`config.mk`:
```
export PLATFORM = ihp-sg13g2
export DESIGN_NAME = sync_fifo_param_flat
export DESIGN_NICKNAME = d
export VERILOG_FILES = /design/src/rtl/sync_fifo_param_pkg.sv /design/src/rtl/sync_fifo_param_if.sv /design/src/rtl/sync_fifo_param_mem.sv /design/src/rtl/sync_fifo_param.sv /design/src/flat_wrapper.sv
export SDC_FILE = /design/constraint.sdc
export NUM_CORES = 1
export LEC_CHECK = 0
export ABC_AREA = 1
export ABC_CLOCK_PERIOD_IN_PS = 1500
export BUFFER_PORTS_ARGS = -buffer_cell sg13g2_buf_4
export CORE_MARGIN = 22
export CORE_UTILIZATION = 50
export DETAILED_ROUTE_END_ITERATION = 12
export GPL_TIMING_DRIVEN = 0
export PLACE_DENSITY = 0.66
export SLEW_MARGIN = 0
export SYNTH_ARGS = -nofsm -noshare
export SYNTH_HDL_FRONTEND = slang
export SYNTH_HIERARCHICAL = 1
export SYNTH_SLANG_ARGS = --single-unit
```
`constraint.sdc`:
```
create_clock -name clk -period 1.5 [get_ports clk]
set_input_delay 0.15 -clock clk [delete_from_list [all_inputs] [get_ports clk]]
set_output_delay 0.15 -clock clk [all_outputs]
set_load 0.02 [all_outputs]
```
`src/rtl/sync_fifo_param_pkg.sv`:
```
// ---------------------------------------------------------------------------
// fifo_pkg
// Shared definitions for the parametrised synchronous FIFO:
//   DEF_DATA_WIDTH / DEF_DEPTH : default geometry used by the top and interface
//   addr_w()                   : index width for a given depth
//   fifo_status_t              : the registered level flags, kept as one word
//   STATUS_RESET               : flag values of an empty FIFO (reset / flush)
// ---------------------------------------------------------------------------
package fifo_pkg;

    localparam int DEF_DATA_WIDTH = 8;
    localparam int DEF_DEPTH      = 32;

    // Storage index width. The pointers carry one extra wrap bit on top.
    function automatic int addr_w(input int depth);
        return $clog2(depth);
    endfunction

    typedef struct packed {
        logic full;
        logic empty;
        logic almost_full;
        logic almost_empty;
    } fifo_status_t;

    // An empty FIFO is always almost_empty (AE_THRESH >= 0) and never
    // almost_full (AF_THRESH >= 1), so this holds for every legal threshold.
    localparam fifo_status_t STATUS_RESET = '{
        full:         1'b0,
        empty:        1'b1,
        almost_full:  1'b0,
        almost_empty: 1'b1
    };

endpackage

```
`src/rtl/sync_fifo_param_if.sv`:
```
// ---------------------------------------------------------------------------
// sync_fifo_param_if
// Producer/consumer bundle of the synchronous FIFO. Clock and reset are kept
// outside the bundle as plain ports.
//   master : the side driving flush/wr_en/data_in/rd_en (producer + consumer)
//   slave  : the FIFO itself
// Signals:
//   flush         sync clear of contents, pointers and flags
//   wr_en/data_in write request and data
//   rd_en         read request (FWFT: pop)
//   data_out      read data, rd_valid marks it as valid
//   full/empty/almost_full/almost_empty/count   occupancy status
//   overflow/underflow                          sticky error flags
// ---------------------------------------------------------------------------
interface sync_fifo_param_if
    import fifo_pkg::*;
#(
    parameter int DATA_WIDTH = DEF_DATA_WIDTH,
    parameter int DEPTH      = DEF_DEPTH
);

    localparam int ADDR_W = addr_w(DEPTH);

    logic                  flush;
    logic                  wr_en;
    logic [DATA_WIDTH-1:0] data_in;
    logic                  rd_en;
    logic [DATA_WIDTH-1:0] data_out;
    logic                  rd_valid;
    logic                  full;
    logic                  empty;
    logic                  almost_full;
    logic                  almost_empty;
    logic [ADDR_W:0]       count;
    logic                  overflow;
    logic                  underflow;

    modport master (
        output flush, wr_en, data_in, rd_en,
        input  data_out, rd_valid, full, empty, almost_full, almost_empty,
               count, overflow, underflow
    );

    modport slave (
        input  flush, wr_en, data_in, rd_en,
        output data_out, rd_valid, full, empty, almost_full, almost_empty,
               count, overflow, underflow
    );

endinterface

```
`src/rtl/sync_fifo_param_mem.sv`:
```
// ---------------------------------------------------------------------------
// fifo_mem
// Simple dual-port storage array for the FIFO: one synchronous write port,
// one asynchronous read port. DATA_WIDTH x DEPTH.
//   clk      write clock
//   we_i     write enable
//   waddr_i  write index
//   wdata_i  write data
//   raddr_i  read index
//   rdata_o  read data (combinational from raddr_i)
// ---------------------------------------------------------------------------
module fifo_mem #(
    parameter int DATA_WIDTH = 8,
    parameter int DEPTH      = 32,
    parameter int ADDR_W     = $clog2(DEPTH)
) (
    input  logic                  clk,
    input  logic                  we_i,
    input  logic [ADDR_W-1:0]     waddr_i,
    input  logic [DATA_WIDTH-1:0] wdata_i,
    input  logic [ADDR_W-1:0]     raddr_i,
    output logic [DATA_WIDTH-1:0] rdata_o
);

    logic [DATA_WIDTH-1:0] mem_q [DEPTH];

    // NOTE: the array has no reset on purpose. Validity is tracked entirely by
    // the pointers in the top level, and a reset here would prevent mapping
    // onto RAM macros / distributed RAM.
    always_ff @(posedge clk) begin
        if (we_i) begin
            mem_q[waddr_i] <= wdata_i;
        end
    end

    assign rdata_o = mem_q[raddr_i];

endmodule

```
`src/rtl/sync_fifo_param.sv`:
```
// ---------------------------------------------------------------------------
// sync_fifo_param
// Parametrised single-clock FIFO with occupancy count, almost-full/empty
// thresholds, sticky overflow/underflow, synchronous flush and an optional
// first-word-fall-through read side.
//   clk   rising-edge clock
//   rst   asynchronous, active-low reset
//   bus   sync_fifo_param_if.slave (handshake, data and status)
// Parameters:
//   DATA_WIDTH, DEPTH (power of 2, >= 4)
//   AF_THRESH  almost_full  when count >= AF_THRESH (1..DEPTH)
//   AE_THRESH  almost_empty when count <= AE_THRESH (0..DEPTH-1)
//   FWFT       0: data_out loaded one cycle after an accepted read
//              1: data_out always shows the head word while non-empty
// Every output is driven straight from a flop.
// ---------------------------------------------------------------------------
module sync_fifo_param
    import fifo_pkg::*;
#(
    parameter int DATA_WIDTH = DEF_DATA_WIDTH,
    parameter int DEPTH      = DEF_DEPTH,
    parameter int AF_THRESH  = 28,
    parameter int AE_THRESH  = 4,
    parameter int FWFT       = 0
) (
    input  logic                  clk,
    input  logic                  rst,
    sync_fifo_param_if.slave      bus
);

    localparam int ADDR_W = addr_w(DEPTH);

    // Pointers and count share the ADDR_W+1 width: the MSB of a pointer is
    // its wrap bit, and count spans 0..DEPTH inclusive.
    typedef logic [ADDR_W:0] ptr_t;

    localparam ptr_t PTR_ONE  = ptr_t'(1);
    localparam ptr_t AF_LEVEL = ptr_t'(AF_THRESH);
    localparam ptr_t AE_LEVEL = ptr_t'(AE_THRESH);

    ptr_t                  wr_ptr_q, wr_ptr_d;
    ptr_t                  rd_ptr_q, rd_ptr_d;
    ptr_t                  count_q, count_d;
    fifo_status_t          status_q, status_d;
    logic [DATA_WIDTH-1:0] data_out_q, data_out_d;
    logic                  rd_valid_q, rd_valid_d;
    logic                  overflow_q, overflow_d;
    logic                  underflow_q, underflow_d;

    logic                  wr_accept;
    logic                  rd_accept;
    logic [ADDR_W-1:0]     rd_addr;
    logic [DATA_WIDTH-1:0] mem_rdata;
    logic [DATA_WIDTH-1:0] head_word;

    // Gating uses this cycle's registered flags only: a write while full is
    // dropped even if a read frees a slot in the same cycle, and vice versa.
    assign wr_accept = bus.wr_en && !status_q.full;
    assign rd_accept = bus.rd_en && !status_q.empty;

    // Registered read reads the current head; FWFT preloads the head that
    // will be current after this cycle's pop.
    assign rd_addr = (FWFT != 0) ? rd_ptr_d[ADDR_W-1:0] : rd_ptr_q[ADDR_W-1:0];

    fifo_mem #(
        .DATA_WIDTH (DATA_WIDTH),
        .DEPTH      (DEPTH),
        .ADDR_W     (ADDR_W)
    ) u_mem (
        .clk     (clk),
        .we_i    (wr_accept && !bus.flush),
        .waddr_i (wr_ptr_q[ADDR_W-1:0]),
        .wdata_i (bus.data_in),
        .raddr_i (rd_addr),
        .rdata_o (mem_rdata)
    );

    // The slot being written this cycle is not in the array yet. In FWFT mode
    // the next head can be exactly that slot (write into an empty FIFO, or a
    // pop leaving only the incoming word), so forward the write data.
    // In registered mode an accepted read never targets the slot being
    // written: that would need the FIFO to be full, which blocks the write.
    assign head_word = ((FWFT != 0) && wr_accept && (rd_addr == wr_ptr_q[ADDR_W-1:0]))
                     ? bus.data_in : mem_rdata;

    // NOTE: every variable assigned here gets a default at the top of the
    // block, so no path leaves one unassigned and no latch is inferred.
    always_comb begin
        wr_ptr_d    = wr_ptr_q;
        rd_ptr_d    = rd_ptr_q;
        count_d     = count_q;
        overflow_d  = overflow_q  || (bus.wr_en && status_q.full);
        underflow_d = underflow_q || (bus.rd_en && status_q.empty);

        if (wr_accept) begin
            wr_ptr_d = wr_ptr_q + PTR_ONE;
        end
        if (rd_accept) begin
            rd_ptr_d = rd_ptr_q + PTR_ONE;
        end

        unique case ({wr_accept, rd_accept})
            2'b10:   count_d = count_q + PTR_ONE;
            2'b01:   count_d = count_q - PTR_ONE;
            default: count_d = count_q;
        endcase

        status_d.empty        = (wr_ptr_d == rd_ptr_d);
        status_d.full         = (wr_ptr_d[ADDR_W-1:0] == rd_ptr_d[ADDR_W-1:0]) &&
                                (wr_ptr_d[ADDR_W] != rd_ptr_d[ADDR_W]);
        status_d.almost_full  = (count_d >= AF_LEVEL);
        status_d.almost_empty = (count_d <= AE_LEVEL);

        if (FWFT != 0) begin
            rd_valid_d = !status_d.empty;
            data_out_d = status_d.empty ? data_out_q : head_word;
        end else begin
            rd_valid_d = rd_accept;
            data_out_d = rd_accept ? head_word : data_out_q;
        end

        // Flush lands in the reset state and overrides any same-cycle access.
        if (bus.flush) begin
            wr_ptr_d    = '0;
            rd_ptr_d    = '0;
            count_d     = '0;
            status_d    = STATUS_RESET;
            data_out_d  = '0;
            rd_valid_d  = 1'b0;
            overflow_d  = 1'b0;
            underflow_d = 1'b0;
        end
    end

    // NOTE: state registers use non-blocking assignments so every flop samples
    // the pre-edge values, independent of statement or process order.
    always_ff @(posedge clk or negedge rst) begin
        if (!rst) begin
            wr_ptr_q    <= '0;
            rd_ptr_q    <= '0;
            count_q     <= '0;
            status_q    <= STATUS_RESET;
            data_out_q  <= '0;
            rd_valid_q  <= 1'b0;
            overflow_q  <= 1'b0;
            underflow_q <= 1'b0;
        end else begin
            wr_ptr_q    <= wr_ptr_d;
            rd_ptr_q    <= rd_ptr_d;
            count_q     <= count_d;
            status_q    <= status_d;
            data_out_q  <= data_out_d;
            rd_valid_q  <= rd_valid_d;
            overflow_q  <= overflow_d;
            underflow_q <= underflow_d;
        end
    end

    assign bus.data_out     = data_out_q;
    assign bus.rd_valid     = rd_valid_q;
    assign bus.full         = status_q.full;
    assign bus.empty        = status_q.empty;
    assign bus.almost_full  = status_q.almost_full;
    assign bus.almost_empty = status_q.almost_empty;
    assign bus.count        = count_q;
    assign bus.overflow     = overflow_q;
    assign bus.underflow    = underflow_q;

endmodule

```
`src/flat_wrapper.sv`:
```
// flat-port wrapper written by rule: the top's interface ports become plain ports
module sync_fifo_param_flat import fifo_pkg::*;
#(
    parameter int DATA_WIDTH = DEF_DATA_WIDTH,
    parameter int DEPTH      = DEF_DEPTH,
    parameter int AF_THRESH  = 28,
    parameter int AE_THRESH  = 4,
    parameter int FWFT       = 0
)
  (clk, rst, bus_flush, bus_wr_en, bus_data_in, bus_rd_en, bus_data_out, bus_rd_valid, bus_full, bus_empty, bus_almost_full, bus_almost_empty, bus_count, bus_overflow, bus_underflow);
  sync_fifo_param_if #(.DATA_WIDTH(DATA_WIDTH), .DEPTH(DEPTH)) bus_i ();
  input  logic clk;
  input  logic rst;
  input wire logic [$bits(bus_i.flush)-1:0] bus_flush;
  input wire logic [$bits(bus_i.wr_en)-1:0] bus_wr_en;
  input wire logic [$bits(bus_i.data_in)-1:0] bus_data_in;
  input wire logic [$bits(bus_i.rd_en)-1:0] bus_rd_en;
  output wire logic [$bits(bus_i.data_out)-1:0] bus_data_out;
  output wire logic [$bits(bus_i.rd_valid)-1:0] bus_rd_valid;
  output wire logic [$bits(bus_i.full)-1:0] bus_full;
  output wire logic [$bits(bus_i.empty)-1:0] bus_empty;
  output wire logic [$bits(bus_i.almost_full)-1:0] bus_almost_full;
  output wire logic [$bits(bus_i.almost_empty)-1:0] bus_almost_empty;
  output wire logic [$bits(bus_i.count)-1:0] bus_count;
  output wire logic [$bits(bus_i.overflow)-1:0] bus_overflow;
  output wire logic [$bits(bus_i.underflow)-1:0] bus_underflow;
  assign bus_i.flush = bus_flush;
  assign bus_i.wr_en = bus_wr_en;
  assign bus_i.data_in = bus_data_in;
  assign bus_i.rd_en = bus_rd_en;
  assign bus_data_out = bus_i.data_out;
  assign bus_rd_valid = bus_i.rd_valid;
  assign bus_full = bus_i.full;
  assign bus_empty = bus_i.empty;
  assign bus_almost_full = bus_i.almost_full;
  assign bus_almost_empty = bus_i.almost_empty;
  assign bus_count = bus_i.count;
  assign bus_overflow = bus_i.overflow;
  assign bus_underflow = bus_i.underflow;
  sync_fifo_param #(.DATA_WIDTH(DATA_WIDTH), .DEPTH(DEPTH), .AF_THRESH(AF_THRESH), .AE_THRESH(AE_THRESH), .FWFT(FWFT)) u_core (.clk(clk), .rst(rst), .bus(bus_i));
endmodule
```
Word-level counts from Yosys, hierarchy flattened
Memory sizes are Yosys's and may differ from the RTL's.
Cells that the tools add are included.

word-level totals
  input bits = 13
  logic and storage cells = 49
  memories = 1
  RAM bits = 256
  register bits = 33
  output and inout port bits = 21

operators by class
  add/sub/neg operators = 4
  magnitude comparators = 2
  multiplexer cells = 14
  reduce and logical (&&, ||, !) cells = 12
  equal/unequal tests = 5

memories
  name                words  width  rd ports  clocked after Yosys merged registers in  write ports  RTL line                   text
  u_core.u_mem.mem_q  32     8      1         0                                        1            sync_fifo_param_mem.sv:25  logic [DATA_WIDTH-1:0] mem_q [DEPTH];

operators with widths
  operator                                             number
  2-to-1 mux 6 bit                                     5
  adder 6 x 1 -> 6 bit, second input constant          3
  2-to-1 mux 8 bit                                     2
  case mux 6 bit (2 select lines)                      1
  == test 6 bit                                        1
  >= comparator 6 x 5 -> 1 bit, second input constant  1
  <= comparator 6 x 3 -> 1 bit, second input constant  1
  logical AND 1 bit                                    6
  subtractor 6 x 1 -> 6 bit, second input constant     1
  == test 5 bit                                        1
  2-to-1 mux 1 bit                                     5
  2-to-1 mux 4 bit                                     1
  zero test 1 bit                                      3
  == test 2 x 1 -> 1 bit, second input constant        1
  == test 2 bit, second input constant                 1
  logical OR 1 bit                                     2
  nonzero test 2 bit                                   1
  != test 1 bit                                        1

Depth between registers and ports, before layout
Gate-level depths: netlist of run 1.

  word-level depth = 6
  gate-level depth with buffers = 14
  gate-level depth less buffers = 14

Hierarchy
Netlist of run 1, hierarchy kept.

modules (own cells, without submodules)
  module           area each (sq um)  seq. area each (sq um)  times used  cells an instance
  fifo_mem         24109.7            12541.1                 1           1563
  sync_fifo_param  3040.9             1616.6                  1           194

Worst setup path before layout of run 1
OpenSTA, ideal clock, no wires.

  path kind = register -> register
  start = reg u_core.status_q, in the netlist u_core/bus.full
  end = reg u_core.status_q, in the netlist u_core/bus.empty
  setup time = 122 ps
  arrival time = 1054 ps
  period minus slack after synthesis = 1176 ps
  stages on the path, launching flop included = 13
  data required time = 1378 ps
  path slack = 324 ps
  buffers on the path = 0
  cells stage by stage = dfrbpq_1 -> inv_2 -> nand2_2 -> inv_2 -> nand2_2 -> nor2b_2 -> nand2_2 -> nor2b_2 -> xnor2_1 -> xnor2_1 -> nand4_1 -> nand2_1 -> nand2_1

between the ends
  word-level cells in the longest chain between the ends = 5

ends and longest elaborated chain
  what                      RTL line                text
  start: declaration        sync_fifo_param.sv:44   fifo_status_t status_q, status_d;
  start signal: assignment  sync_fifo_param.sv:151  status_q <= status_d;
  zero test 1 bit           sync_fifo_param.sv:58   assign wr_accept = bus.wr_en && !status_q.full;
  logical AND 1 bit         sync_fifo_param.sv:58
  2-to-1 mux 6 bit          sync_fifo_param.sv:95   if (wr_accept) begin
  == test 6 bit             sync_fifo_param.sv:108  status_d.empty = (wr_ptr_d == rd_ptr_d);
  2-to-1 mux 4 bit          sync_fifo_param.sv:123  if (bus.flush) begin

Every way passes these cells.
A chain may end at the register's enable or synchronous reset.

Final worst setup path of run 1
  start = reg u_core.rd_ptr_q[2]
  end = reg u_core.data_out_q[0], in the netlist u_core/bus.data_out[0]

between the ends
  word-level cells in the longest chain between the ends = 3

ends and longest elaborated chain
  what                           RTL line                text
  start: declaration             sync_fifo_param.sv:42   ptr_t rd_ptr_q, rd_ptr_d;
  start signal: assignment       sync_fifo_param.sv:149  rd_ptr_q <= rd_ptr_d;
  memory (32 x 8 bit)            -
  named net u_core.head_word[0]  sync_fifo_param.sv:54   logic [DATA_WIDTH-1:0] head_word;
  2-to-1 mux 8 bit               sync_fifo_param.sv:119  data_out_d = rd_accept ? head_word : data_out_q;
  2-to-1 mux 8 bit               sync_fifo_param.sv:123
  end signal: assignment         sync_fifo_param.sv:152  data_out_q <= data_out_d;
  end: declaration               sync_fifo_param.sv:45   logic [DATA_WIDTH-1:0] data_out_q, data_out_d;

The timed path passes the listed nets, and every way through them passes these cells. The select of a mux whose other input is x is not followed.

==> results of run 1 <==
flip-flops by register name, indices dropped and copies added, names as in the netlist:
register and flops:
u_core/bus.almost_empty 1, u_core/bus.almost_full 1, u_core/bus.count 6, u_core/bus.data_out 8
u_core/bus.empty 1, u_core/bus.full 1, u_core/bus.overflow 1, u_core/bus.rd_valid 1
u_core/bus.underflow 1, u_core/rd_ptr_q 6, u_core/u_mem/mem_q 256, u_core/wr_ptr_q 6
worst max-delay path: cells and delay by family (launching register included):
kind | cells | cell delay (ns)
DFF | 1 | 0.19
buffers and inverters | 5 | 0.41
and+or+nand+nor | 8 | 0.72
AOI/OAI and AO/OA | 1 | 0.05
layout make-up:
class                           count  area [sq um]  share of cell area [%]
Clock inverter                      1          5.44                  0.0160
Sequential cell                   289         14200                    41.6
Inverter                          121           751                    2.20
Buffer                            117          1940                    5.69
Multi-Input combinational cell   1228         10700                    31.3
Timing Repair Buffer              197          2620                    7.70
Tie cell                          256          1860                    5.45
Clock buffer                       50          2070                    6.08
layer usage:
layer,share of wire [%],track usage [%],vias up
Metal2,48,27.8,6091
Metal5,0.042,0,-
Metal1,-,-,6634
Metal4,8.0,1.29,12
Metal3,44,19.0,550
timing repair:
action,4_1_cts,5_1_grt
endpoints found under the hold margin,2,0
resized for setup,138,69
setup endpoints to repair,86,171
pin swaps,28,56
setup buffers,12,37
hold buffers,1,0
worst min path at each step:
stage | to | startpoint | slack, ns
2_1_floorplan | u_core/bus.almost_empty$_DFF_PN1_ | rst | 0.25
3_3_place_gp | u_core/bus.underflow$_DFF_PN0_ | u_core/bus.underflow$_DFF_PN0_ | 0.27
3_5_place_dp | u_core/bus.underflow$_DFF_PN0_ | u_core/bus.underflow$_DFF_PN0_ | 0.28
4_1_cts | u_core/bus.overflow$_DFF_PN0_ | bus_wr_en | 0.007
5_1_grt | u_core/bus.overflow$_DFF_PN0_ | bus_wr_en | 0.008
6_report | u_core/bus.overflow$_DFF_PN0_ | bus_wr_en | 0.03
power by group:
part	total [mW]	internal, mW	switching [mW]
Combinational	1.89	0.772	1.12
Clock	6.76	4.40	2.36
Sequential	11.0	10.9	0.133
Total	19.7	16.1	3.61
kinds of logic after synthesis:
| group | after synthesis |
|---|---|
| AOI/OAI and AO/OA | 299 |
| xor gates and xnor gates | 20 |
| other | 1 |
| DFF | 289 |
| buffers and inverters | 239 |
| and+or+nand+nor | 909 |
metrics by stage:
step	power, mW	setup WS [ns]	cells
after CTS	19.6	-0.0110	2222
after detailed placement	12.7	-0.720	2159
after floorplan	12.1	0.324	2012
after global placement	12.6	-0.0413	2044
after global routing	20.1	-0.0747	2259
final	19.7	0.00926	2259
cell usage in the layout, fill, tap and decap left out, types with 8 or more instances in the layout:
cell      instances
nand2_1         476
dfrbpq_1        287
o21ai_1         267
tiehi           256
nand3_1         157
buf_1           123
inv_1           101
nand2b_1         87
buf_4            76
nand2_2          73
buf_8            63
buf_16           61
nor2_1           54
buf_2            39
a21oi_1          28
nand3b_1         27
inv_2            14
xnor2_1          14
nor3_2           12
nor2_2            8
==> run summary, run 1 <==
vias in the first global route: 13.0k
RR Startpoint: u_core/rd_ptr_q[2]$_DFF_PN0_
Num CTS Buffers: 46
Max FO, Critical Path: 8
clock slew seen by the registers of the worst setup and hold paths: 0.03 ns
fin crit period: 1.49 ns
CP Capture Point: u_core/bus.data_out[0]$_DFFE_PN0P_
reg2reg end: u_core/bus.data_out[0]$_DFFE_PN0P_
drt pass-1 iters: 4
TritonCTS clock tree: built
wirelength, routed: 69700 um
Core Box Area: 53700 sq um
synthesis warning total: 5
worst setup path category: register to register
Critical-path top delay cell: dfrbpq_2
RSZ-0062 raised after global routing: yes
fillers: 2752
routed length on Metal2: 33200 um
CP Launch Type: register
post-synthesis mux area share: 0%
mapped cell area: 27200 sq um
# nets final: 2269
Worst IR Drop VDD: 20.2 mV
Ant. Diodes: 0
Chip Height: 277 um
largest net degree at the start of global routing: 9
vias: 13.3k
Root Buffer: buf_8
top-count cell post-synth: nand2_1
crit-path cells: buf_8 -> buf_8 -> buf_16 -> buf_16 -> buf_16 -> nor2_2 -> nand3b_1 -> nand3_1 -> nand3_1 -> nand2_1 -> nand2_2 -> nand2_2 -> nand2_2 -> o21ai_1
fin crit share: 99.4%
Post-synth top flop: dfrbpq_1
Max clock buf depth: 3
DIE WIDTH: 277 um
DRC: 0
Hold WS: 0.0336 ns
run status: complete, no violations
IO Port Bufs: 32
global placement routability congestion: 0.519
row cnt: 61
area leader, netlist: dfrbpq_1
slowest stage delay, CP: 0.19 ns
Core Util, Final: 63.5%
DR WL Metal3: 31000 um
post-placement cell area: 30300 sq um
Fin. Hold Viols: 0
top post-synthesis cells by area: dfrbpq_1 (52%), nand2_1 (13%), o21ai_1 (8.9%), nand3_1 (5.2%), nand2b_1 (2.9%)
Compound-Gate Fraction of Synth Area: 10.0%
Fmax: 671 MHz
Total GRT Usage: 11.7%
die area: 76700 sq um
total gr overflow: 0
Post-synth top cells: nand2_1 (496), dfrbpq_1 (289), o21ai_1 (267)
synth-to-layout area growth: 25.5%
area fraction in and, or, nand and nor cells after synthesis: 27.8%
top-area cell type share of the netlist area: 52.1%
Worst Setup SP: u_core/rd_ptr_q[2]$_DFF_PN0_
CTS HTree Levels: 3
worst-skew pair later-pin latency: 0.32 ns
final setup TNS: 0 ns
clk sinks: 289
Via-to-Cell Ratio: 5.88
Critical Path End Type: register
Mapped Avg Cell Area: 15.5 sq um
number of distinct library cells after synthesis: 30
pins over their fanout limit: 0
initial antenna violation count: 0
required time of the critical path: 1.68 ns
Final Slew Violations: 0
IO Count: 34
pwr/cell area: 577 nW/um^2
sequential share of the synthesized area: 52.1%
Setup violations, final: 0
skew final: 0.00875 ns
DR WL/cell: 30.9 um
R2R Setup Slk: 0.009 ns
combinational family with the most area after synthesis: simple AND/OR/NAND/NOR gates
dpl hpwl: 54100 um
share of layout cells above drive strength 1: 16.1%
Metal4 WL post-DR: 5580 um
Yosys reg bits: 289
Syn Inst Count: 1757
Slew @ Worst Pin: 0.349 ns
leakage power: 1450 nW
first-pass GRT wire length: 101000 um
Design Area, Final: 34100 sq um
xor-xnor portion of the synthesized cell area: 1.07%
Max-Cap Viols: 0
# Taps: 0
critical path arrival: 1.68 ns
worst reg2reg path depth: 14
Max-Slew Margin vs Limit: 86.1%
first-iteration detailed-routing DRC count: 986
initial core utilization: 50.6%
Hold Path Class: input pin to register
hold depth: 3
antenna-violating nets left: 0
(Power assumes the default switching activity.)
==> run 2: changes to the inputs <==
--- a/config.mk
+++ b/config.mk
@@ -6,7 +6,7 @@
 export NUM_CORES = 1
 export LEC_CHECK = 0
 export ABC_AREA = 1
-export ABC_CLOCK_PERIOD_IN_PS = 1500
+export ABC_CLOCK_PERIOD_IN_PS = 1400
 export BUFFER_PORTS_ARGS = -buffer_cell sg13g2_buf_4
 export CORE_MARGIN = 22
 export CORE_UTILIZATION = 50
==> constraint.sdc (replaced) <==
create_clock -name clk -period 1.4 [get_ports clk]
set_input_delay 0.14 -clock clk [delete_from_list [all_inputs] [get_ports clk]]
set_output_delay 0.14 -clock clk [all_outputs]
set_load 0.02 [all_outputs]
==> run summary, run 2 (synthesis gave the netlist of run 1 again) <==
reg2reg end: u_core/bus.data_out[1]$_DFFE_PN0P_
Num CTS Buffers: 46
drt pass-1 iters: 5
initial core utilization: 50.6%
clock slew seen by the registers of the worst setup and hold paths: 0.03 ns
Root Buffer: buf_8
commonest non-fill, non-tap cell in the layout: nand2_1
DR WL/cell: 30.7 um
critical path arrival: 1.71 ns
run status: complete, but fails checks
die area: 76700 sq um
first-iteration detailed-routing DRC count: 1041
Hold Path Class: input pin to register
Chip Height: 277 um
global placement routability congestion: 0.519
IO Count: 34
fin crit period: 1.54 ns
violated checks: setup timing
RSZ-0062 raised after global routing: yes
first-pass GRT wire length: 102000 um
Max-Slew Margin vs Limit: 85.3%
delay-heaviest family, CP: simple AND/OR/NAND/NOR gates
final setup TNS: -0.584 ns
vias: 13.6k
Final Slew Violations: 0
routed length on Metal2: 34100 um
total gr overflow: 0
Min-Delay Endpoint: u_core/bus.underflow$_DFF_PN0_
final worst slack: -0.139 ns
DR WL Metal3: 31300 um
Metal4 WL post-DR: 5350 um
CTS HTree Levels: 3
clk sinks: 289
RR Startpoint: u_core/rd_ptr_q[2]$_DFF_PN0_
Max-Cap Viols: 0
initial antenna violation count: 0
# Taps: 0
worst reg2reg path depth: 13
Final Power: 21.2 mW
Critical Path Stages: 13
WP buf/inv: 4
Fmax: 650 MHz
DRC: 0
share of layout cells above drive strength 1: 17.0%
most frequent cells in the layout: nand2_1 (476), dfrbpq_1 (286), o21ai_1 (267), tiehi (256), nand3_1 (157)
pins over their fanout limit: 0
TritonCTS clock tree: built
pwr/cell area: 611 nW/um^2
most common cell type on the critical path: nand2_2
synth-to-layout area growth: 27.9%
fin crit share: 110%
Max FO, Critical Path: 8
vias in the first global route: 13.2k
min-delay src: bus_rd_en
Max clock buf depth: 3
Slew @ Worst Pin: 0.367 ns
hold depth: 3
slowest stage delay, CP: 0.25 ns
CP Launch Type: register
Via-to-Cell Ratio: 5.88
Core Box Area: 53700 sq um
Worst IR Drop VDD: 28.7 mV
R2R Setup Slk: -0.14 ns
DIE WIDTH: 277 um
wirelength, routed: 70900 um
row cnt: 61
Fin. Hold Viols: 0
skew final: 0.00800 ns
Setup violations, final: 8
antenna-violating nets left: 0
crit-path cells: buf_8 -> buf_16 -> buf_8 -> buf_16 -> a21oi_2 -> nand2_2 -> nand3_1 -> nand3_1 -> nand2_1 -> nand2_1 -> nand2_2 -> nand2_2 -> o21ai_1
Total GRT Usage: 12.0%
post-placement cell area: 30300 sq um
Design Area, Final: 34700 sq um
Ant. Diodes: 0
leakage power: 1430 nW
largest net degree at the start of global routing: 9
dpl hpwl: 54100 um
worst-skew pair later-pin latency: 0.31 ns
IO Port Bufs: 32
Critical-path top delay cell: dfrbpq_2
Biggest register: u_core/u_mem/mem_q
max reg flops: 256
Critical Path End Type: register
# nets final: 2316
required time of the critical path: 1.57 ns
worst setup path category: register to register
==> run 2: changes by cell type in the layout (fill, tap and decap cells not counted) <==
cell	previous run	this run
inv_4	3	4
dlygate4sd3_1	1	2
nor2_2	8	12
inv_1	101	100
dfrbpq_1	287	286
nor2_1	54	50
buf_1	123	147
buf_2	39	57
dfrbpq_2	2	3
a21oi_2	4	5
buf_4	76	73
buf_16	61	68
a21oi_1	28	27
==> run 2: worst max-delay path by stage <==
| stage | slack, ns | endpoint | from |
|---|---|---|---|
| finish | -0.14 | u_core/bus.data_out[1]$_DFFE_PN0P_ | u_core/rd_ptr_q[2]$_DFF_PN0_ |
| global route | -0.21 | u_core/bus.data_out[2]$_DFFE_PN0P_ | u_core/rd_ptr_q[2]$_DFF_PN0_ |
| CTS | -0.09 | u_core/bus.data_out[0]$_DFFE_PN0P_ | u_core/rd_ptr_q[0]$_DFF_PN0_ |
| detailed placement | -0.82 | u_core/bus.data_out[0]$_DFFE_PN0P_ | u_core/rd_ptr_q[0]$_DFF_PN0_ |
| global placement | -0.14 | u_core/bus.data_out[0]$_DFFE_PN0P_ | u_core/rd_ptr_q[1]$_DFF_PN0_ |
| floorplan | 0.22 | u_core/bus.empty$_DFF_PN1_ | u_core/bus.full$_DFF_PN0_ |
==> run 2: routing by layer <==
metal   vias to the layer above  part of all wire, %  track usage (%)
Metal2                     6256                   48             28.4
Metal3                      564                   44             19.2
Metal4                       14                  7.6             1.25
Metal5                        -                 0.14                0
Metal1                     6736                    -                -
==> run 2: worst register-to-register path: stages, from the launching register on <==
cell      delay (ns)
dfrbpq_2        0.25
buf_8           0.11
buf_16          0.09
buf_8           0.09
buf_16          0.08
a21oi_2         0.07
nand2_2         0.06
nand3_1         0.07
nand3_1         0.24
nand2_1         0.11
nand2_1         0.08
nand2_2         0.07
nand2_2         0.06
o21ai_1         0.05
==> run 2: stage by stage <==
step / setup slack [ns] / util [%] / instances / hold slack [ns]
finish: -0.139 / 64.7 / 2306 / 0.0285
global route: -0.210 / 64.7 / 2306 / 0.00852
CTS: -0.0935 / 63.5 / 2251 / 0.00686
detailed placement: -0.820 / 56.4 / 2159 / 0.278
global placement: -0.141 / 54.9 / 2044 / 0.275
floorplan: 0.224 / - / 2012 / 0.237
==> run 2: final cells by class <==
type / count / area [sq um]
Timing Repair Buffer: 245 / 3180
Clock buffer: 50 / 2070
Clock inverter: 1 / 5.44
Tie cell: 256 / 1860
Multi-Input combinational cell: 1228 / 10700
Sequential cell: 289 / 14200
Fill cell: 2688 / 19000
Buffer: 116 / 2010
Inverter: 121 / 757
==> run 2: what timing repair did <==
item | in CTS | in global routing
endpoints found under the hold margin | 3 | 0
setup buffers | 41 | 55
setup endpoints to repair | 190 | 199
hold buffers | 2 | 0
pin swaps | 44 | 42
resized for setup | 219 | 28
==> run 2: power breakdown <==
group / total, mW / switching, mW / internal (mW)
combinational: 2.14 / 1.22 / 0.914
sequential: 11.8 / 0.144 / 11.7
clock: 7.25 / 2.54 / 4.71
total: 21.2 / 3.91 / 17.3
==> run 3: changes to the inputs <==
--- a/config.mk
+++ b/config.mk
@@ -5,14 +5,13 @@
 export SDC_FILE = /design/constraint.sdc
 export NUM_CORES = 1
 export LEC_CHECK = 0
-export ABC_AREA = 1
 export ABC_CLOCK_PERIOD_IN_PS = 1400
 export BUFFER_PORTS_ARGS = -buffer_cell sg13g2_buf_4
 export CORE_MARGIN = 22
 export CORE_UTILIZATION = 50
 export DETAILED_ROUTE_END_ITERATION = 12
 export GPL_TIMING_DRIVEN = 0
-export PLACE_DENSITY = 0.66
+export PLACE_DENSITY = 0.67
 export SLEW_MARGIN = 0
 export SYNTH_ARGS = -nofsm -noshare
 export SYNTH_HDL_FRONTEND = slang
==> run summary, run 3 <==
Final Slew Violations: 0
Psw: 3.35 mW
clk sinks: 289
initial core utilization: 50.3%
area leader, netlist: dfrbpq_1
pre-CTS setup slack: -1.13 ns
run status: complete, but fails checks
first-pass GRT wire length: 75300 um
top-area cell type share of the netlist area: 54.5%
violated checks: setup timing
sequential share of the synthesized area: 54.5%
synthesis warning total: 5
pins over their fanout limit: 0
fin crit period: 1.48 ns
DR WL/cell: 34.4 um
DR WL Metal3: 23200 um
Chip Height: 272 um
DRC: 0
pwr/cell area: 646 nW/um^2
final setup TNS: -0.381 ns
Slew @ Worst Pin: 0.293 ns
Min-Delay Endpoint: u_core/u_mem/mem_q[4][3]$_DFFE_PP_
worst reg2reg path depth: 9
clock network power share: 35.1%
Max clock buf depth: 3
worst-skew pair later-pin latency: 0.32 ns
Mapped Avg Cell Area: 24.5 sq um
crit-path cells: buf_16 -> buf_16 -> buf_8 -> mux4_1 -> and2_1 -> nor4_2 -> a22oi_1 -> nand2_1 -> a21oi_1
fin crit share: 106%
DIE WIDTH: 272 um
CTS HTree Levels: 3
top post-synthesis cells by area: dfrbpq_1 (55%), mux2_1 (21%), mux4_1 (5.6%), buf_8 (3.4%), nor2_1 (2.1%)
first-iteration detailed-routing DRC count: 394
Num CTS Buffers: 46
initial antenna violation count: 0
Yosys reg bits: 289
Ant. Diodes: 0
Critical-path top delay cell: dfrbpq_2
total gr overflow: 0
Worst IR Drop VDD: 11.5 mV
clock slew seen by the registers of the worst setup and hold paths: 0.03 ns
Core Box Area: 51600 sq um
Fmax: 676 MHz
sequential share of power: 58.1%
required time of the critical path: 1.59 ns
skew final: 0.0136 ns
Fin. Hold Viols: 0
Via-to-Cell Ratio: 6.01
final worst slack: -0.0794 ns
IO Port Bufs: 24
Metal4 WL post-DR: 1160 um
DR top layer: Metal4
# nets final: 1496
IO Count: 34
share of layout cells above drive strength 1: 14.9%
Post-synth top flop: dfrbpq_1
hold depth: 2
worst setup path category: register to register
CP Launch Type: register
row cnt: 60
Setup violations, final: 6
routed length on Metal2: 26900 um
Critical Path End Type: register
R2R Setup Slk: -0.08 ns
Biggest register: u_core/u_mem/mem_q
wirelength, routed: 51200 um
Int Pwr: 17.2 mW
leakage power: 1490 nW
largest net degree at the start of global routing: 9
TritonCTS clock tree: built
Syn Inst Count: 1060
most common cell type on the critical path: buf_16
# Taps: 0
Max FO, Critical Path: 8
antenna-violating nets left: 0
global placement routability congestion: 0.476
max reg flops: 256
Max-Cap Viols: 0
slowest stage delay, CP: 0.26 ns
commonest non-fill, non-tap cell in the layout: mux2_1
drt pass-1 iters: 4
synth-to-layout area growth: 22.3%
Max-Slew Margin vs Limit: 88.3%
critical path arrival: 1.67 ns
top-count cell post-synth: mux2_1
Root Buffer: buf_8
Hold Path Class: input pin to register
min-delay src: bus_data_in[3]
mapped cell area: 26000 sq um
dpl hpwl: 38700 um
vias: 8931
RR Startpoint: u_core/rd_ptr_q[2]$_DFF_PN0_
reg2reg end: u_core/bus.data_out[7]$_DFFE_PN0P_
vias in the first global route: 9513
number of distinct library cells after synthesis: 36
Total GRT Usage: 9.16%
Combinational Power Share: 6.9%
die area: 73900 sq um
switching share of power: 16.3%
most frequent cells in the layout: mux2_1 (302), dfrbpq_1 (284), tiehi (256), buf_1 (94), nor2_1 (73)
RSZ-0062 raised after global routing: yes
Core Util, Final: 61.5%
Post-synth top cells: mux2_1 (302), dfrbpq_1 (289), nor2_1 (76)
Hold WS: 0.0741 ns
[run 3: metal layers]
| metal | global-route usage, % | up-vias |
|---|---|---|
| Metal5 | 0 | - |
| Metal3 | 14.8 | 133 |
| Metal1 | - | 4637 |
| Metal2 | 22.5 | 4161 |
| Metal4 | 0.0707 | 0 |
[run 3: worst max path at each step]
stage	to	from	slack [ns]
2_1_floorplan	u_core/u_mem/mem_q[29][0]$_DFFE_PP_	bus_flush	0.16
3_3_place_gp	u_core/bus.data_out[0]$_DFFE_PN0P_	u_core/rd_ptr_q[2]$_DFF_PN0_	-0.21
3_5_place_dp	u_core/bus.data_out[2]$_DFFE_PN0P_	u_core/rd_ptr_q[2]$_DFF_PN0_	-1.13
4_1_cts	u_core/bus.data_out[2]$_DFFE_PN0P_	u_core/rd_ptr_q[1]$_DFF_PN0_	-0.12
5_1_grt	u_core/bus.data_out[0]$_DFFE_PN0P_	u_core/rd_ptr_q[1]$_DFF_PN0_	-0.18
6_report	u_core/bus.data_out[7]$_DFFE_PN0P_	u_core/rd_ptr_q[2]$_DFF_PN0_	-0.08
[run 3: layout make-up]
cell class / count / area [sq um]
fillers: 2445 / 19800
flip-flops and latches: 289 / 14200
multi-input cells: 659 / 10100
clock buffers: 50 / 2070
tie cells: 256 / 1860
plain buffers: 105 / 1780
repair buffers: 122 / 1720
inverters: 4 / 21.8
clock inverters: 1 / 5.44
[run 3: timing repair]
item,4_1_cts,5_1_grt
setup buffers,24,5
endpoints found under the setup margin,144,49
resized for setup,91,19
hold endpoints to repair,4,0
hold buffers,4,0
pin swaps,20,21
cloned,0,0
[run 3: cell families after synthesis]
| family | count (synthesis) | share of synthesized area, % |
|---|---|---|
| mux | 340 | 26.7 |
| flops | 289 | 54.5 |
| simple gates | 236 | 8.25 |
| buf+inv | 111 | 6.88 |
| compound gates | 59 | 2.27 |
| xor+xnor | 24 | 1.34 |
| other cells | 1 | 0.0280 |
[run 3: worst max-delay path: cells and delay by family (launching register included)]
family	cells	cell delay (ns)
multiplexers	1	0.22
AND/OR/NAND/NOR	3	0.35
buffers and inverters	3	0.26
AO/OA/AOI/OAI	2	0.27
flip-flops	1	0.26
[run 3: power groups by stage]
stage                     Combinational [mW]  Sequential, mW  Clock (mW)
after floorplan                        0.858            12.0           0
after global placement                  1.21            12.0           0
after detailed placement                1.29            12.0           0
after CTS                               1.38            11.9        7.23
after global routing                    1.53            11.9        7.50
final                                   1.41            11.9        7.19
[run 3: per-stage QoR]
step	instances	cell area, sq um	power, mW
finish	1486	31800	20.5
global route	1486	31800	21.0
CTS	1481	31600	20.5
detailed placement	1404	28600	13.3
global placement	1339	28200	13.2
floorplan	1315	27800	12.8
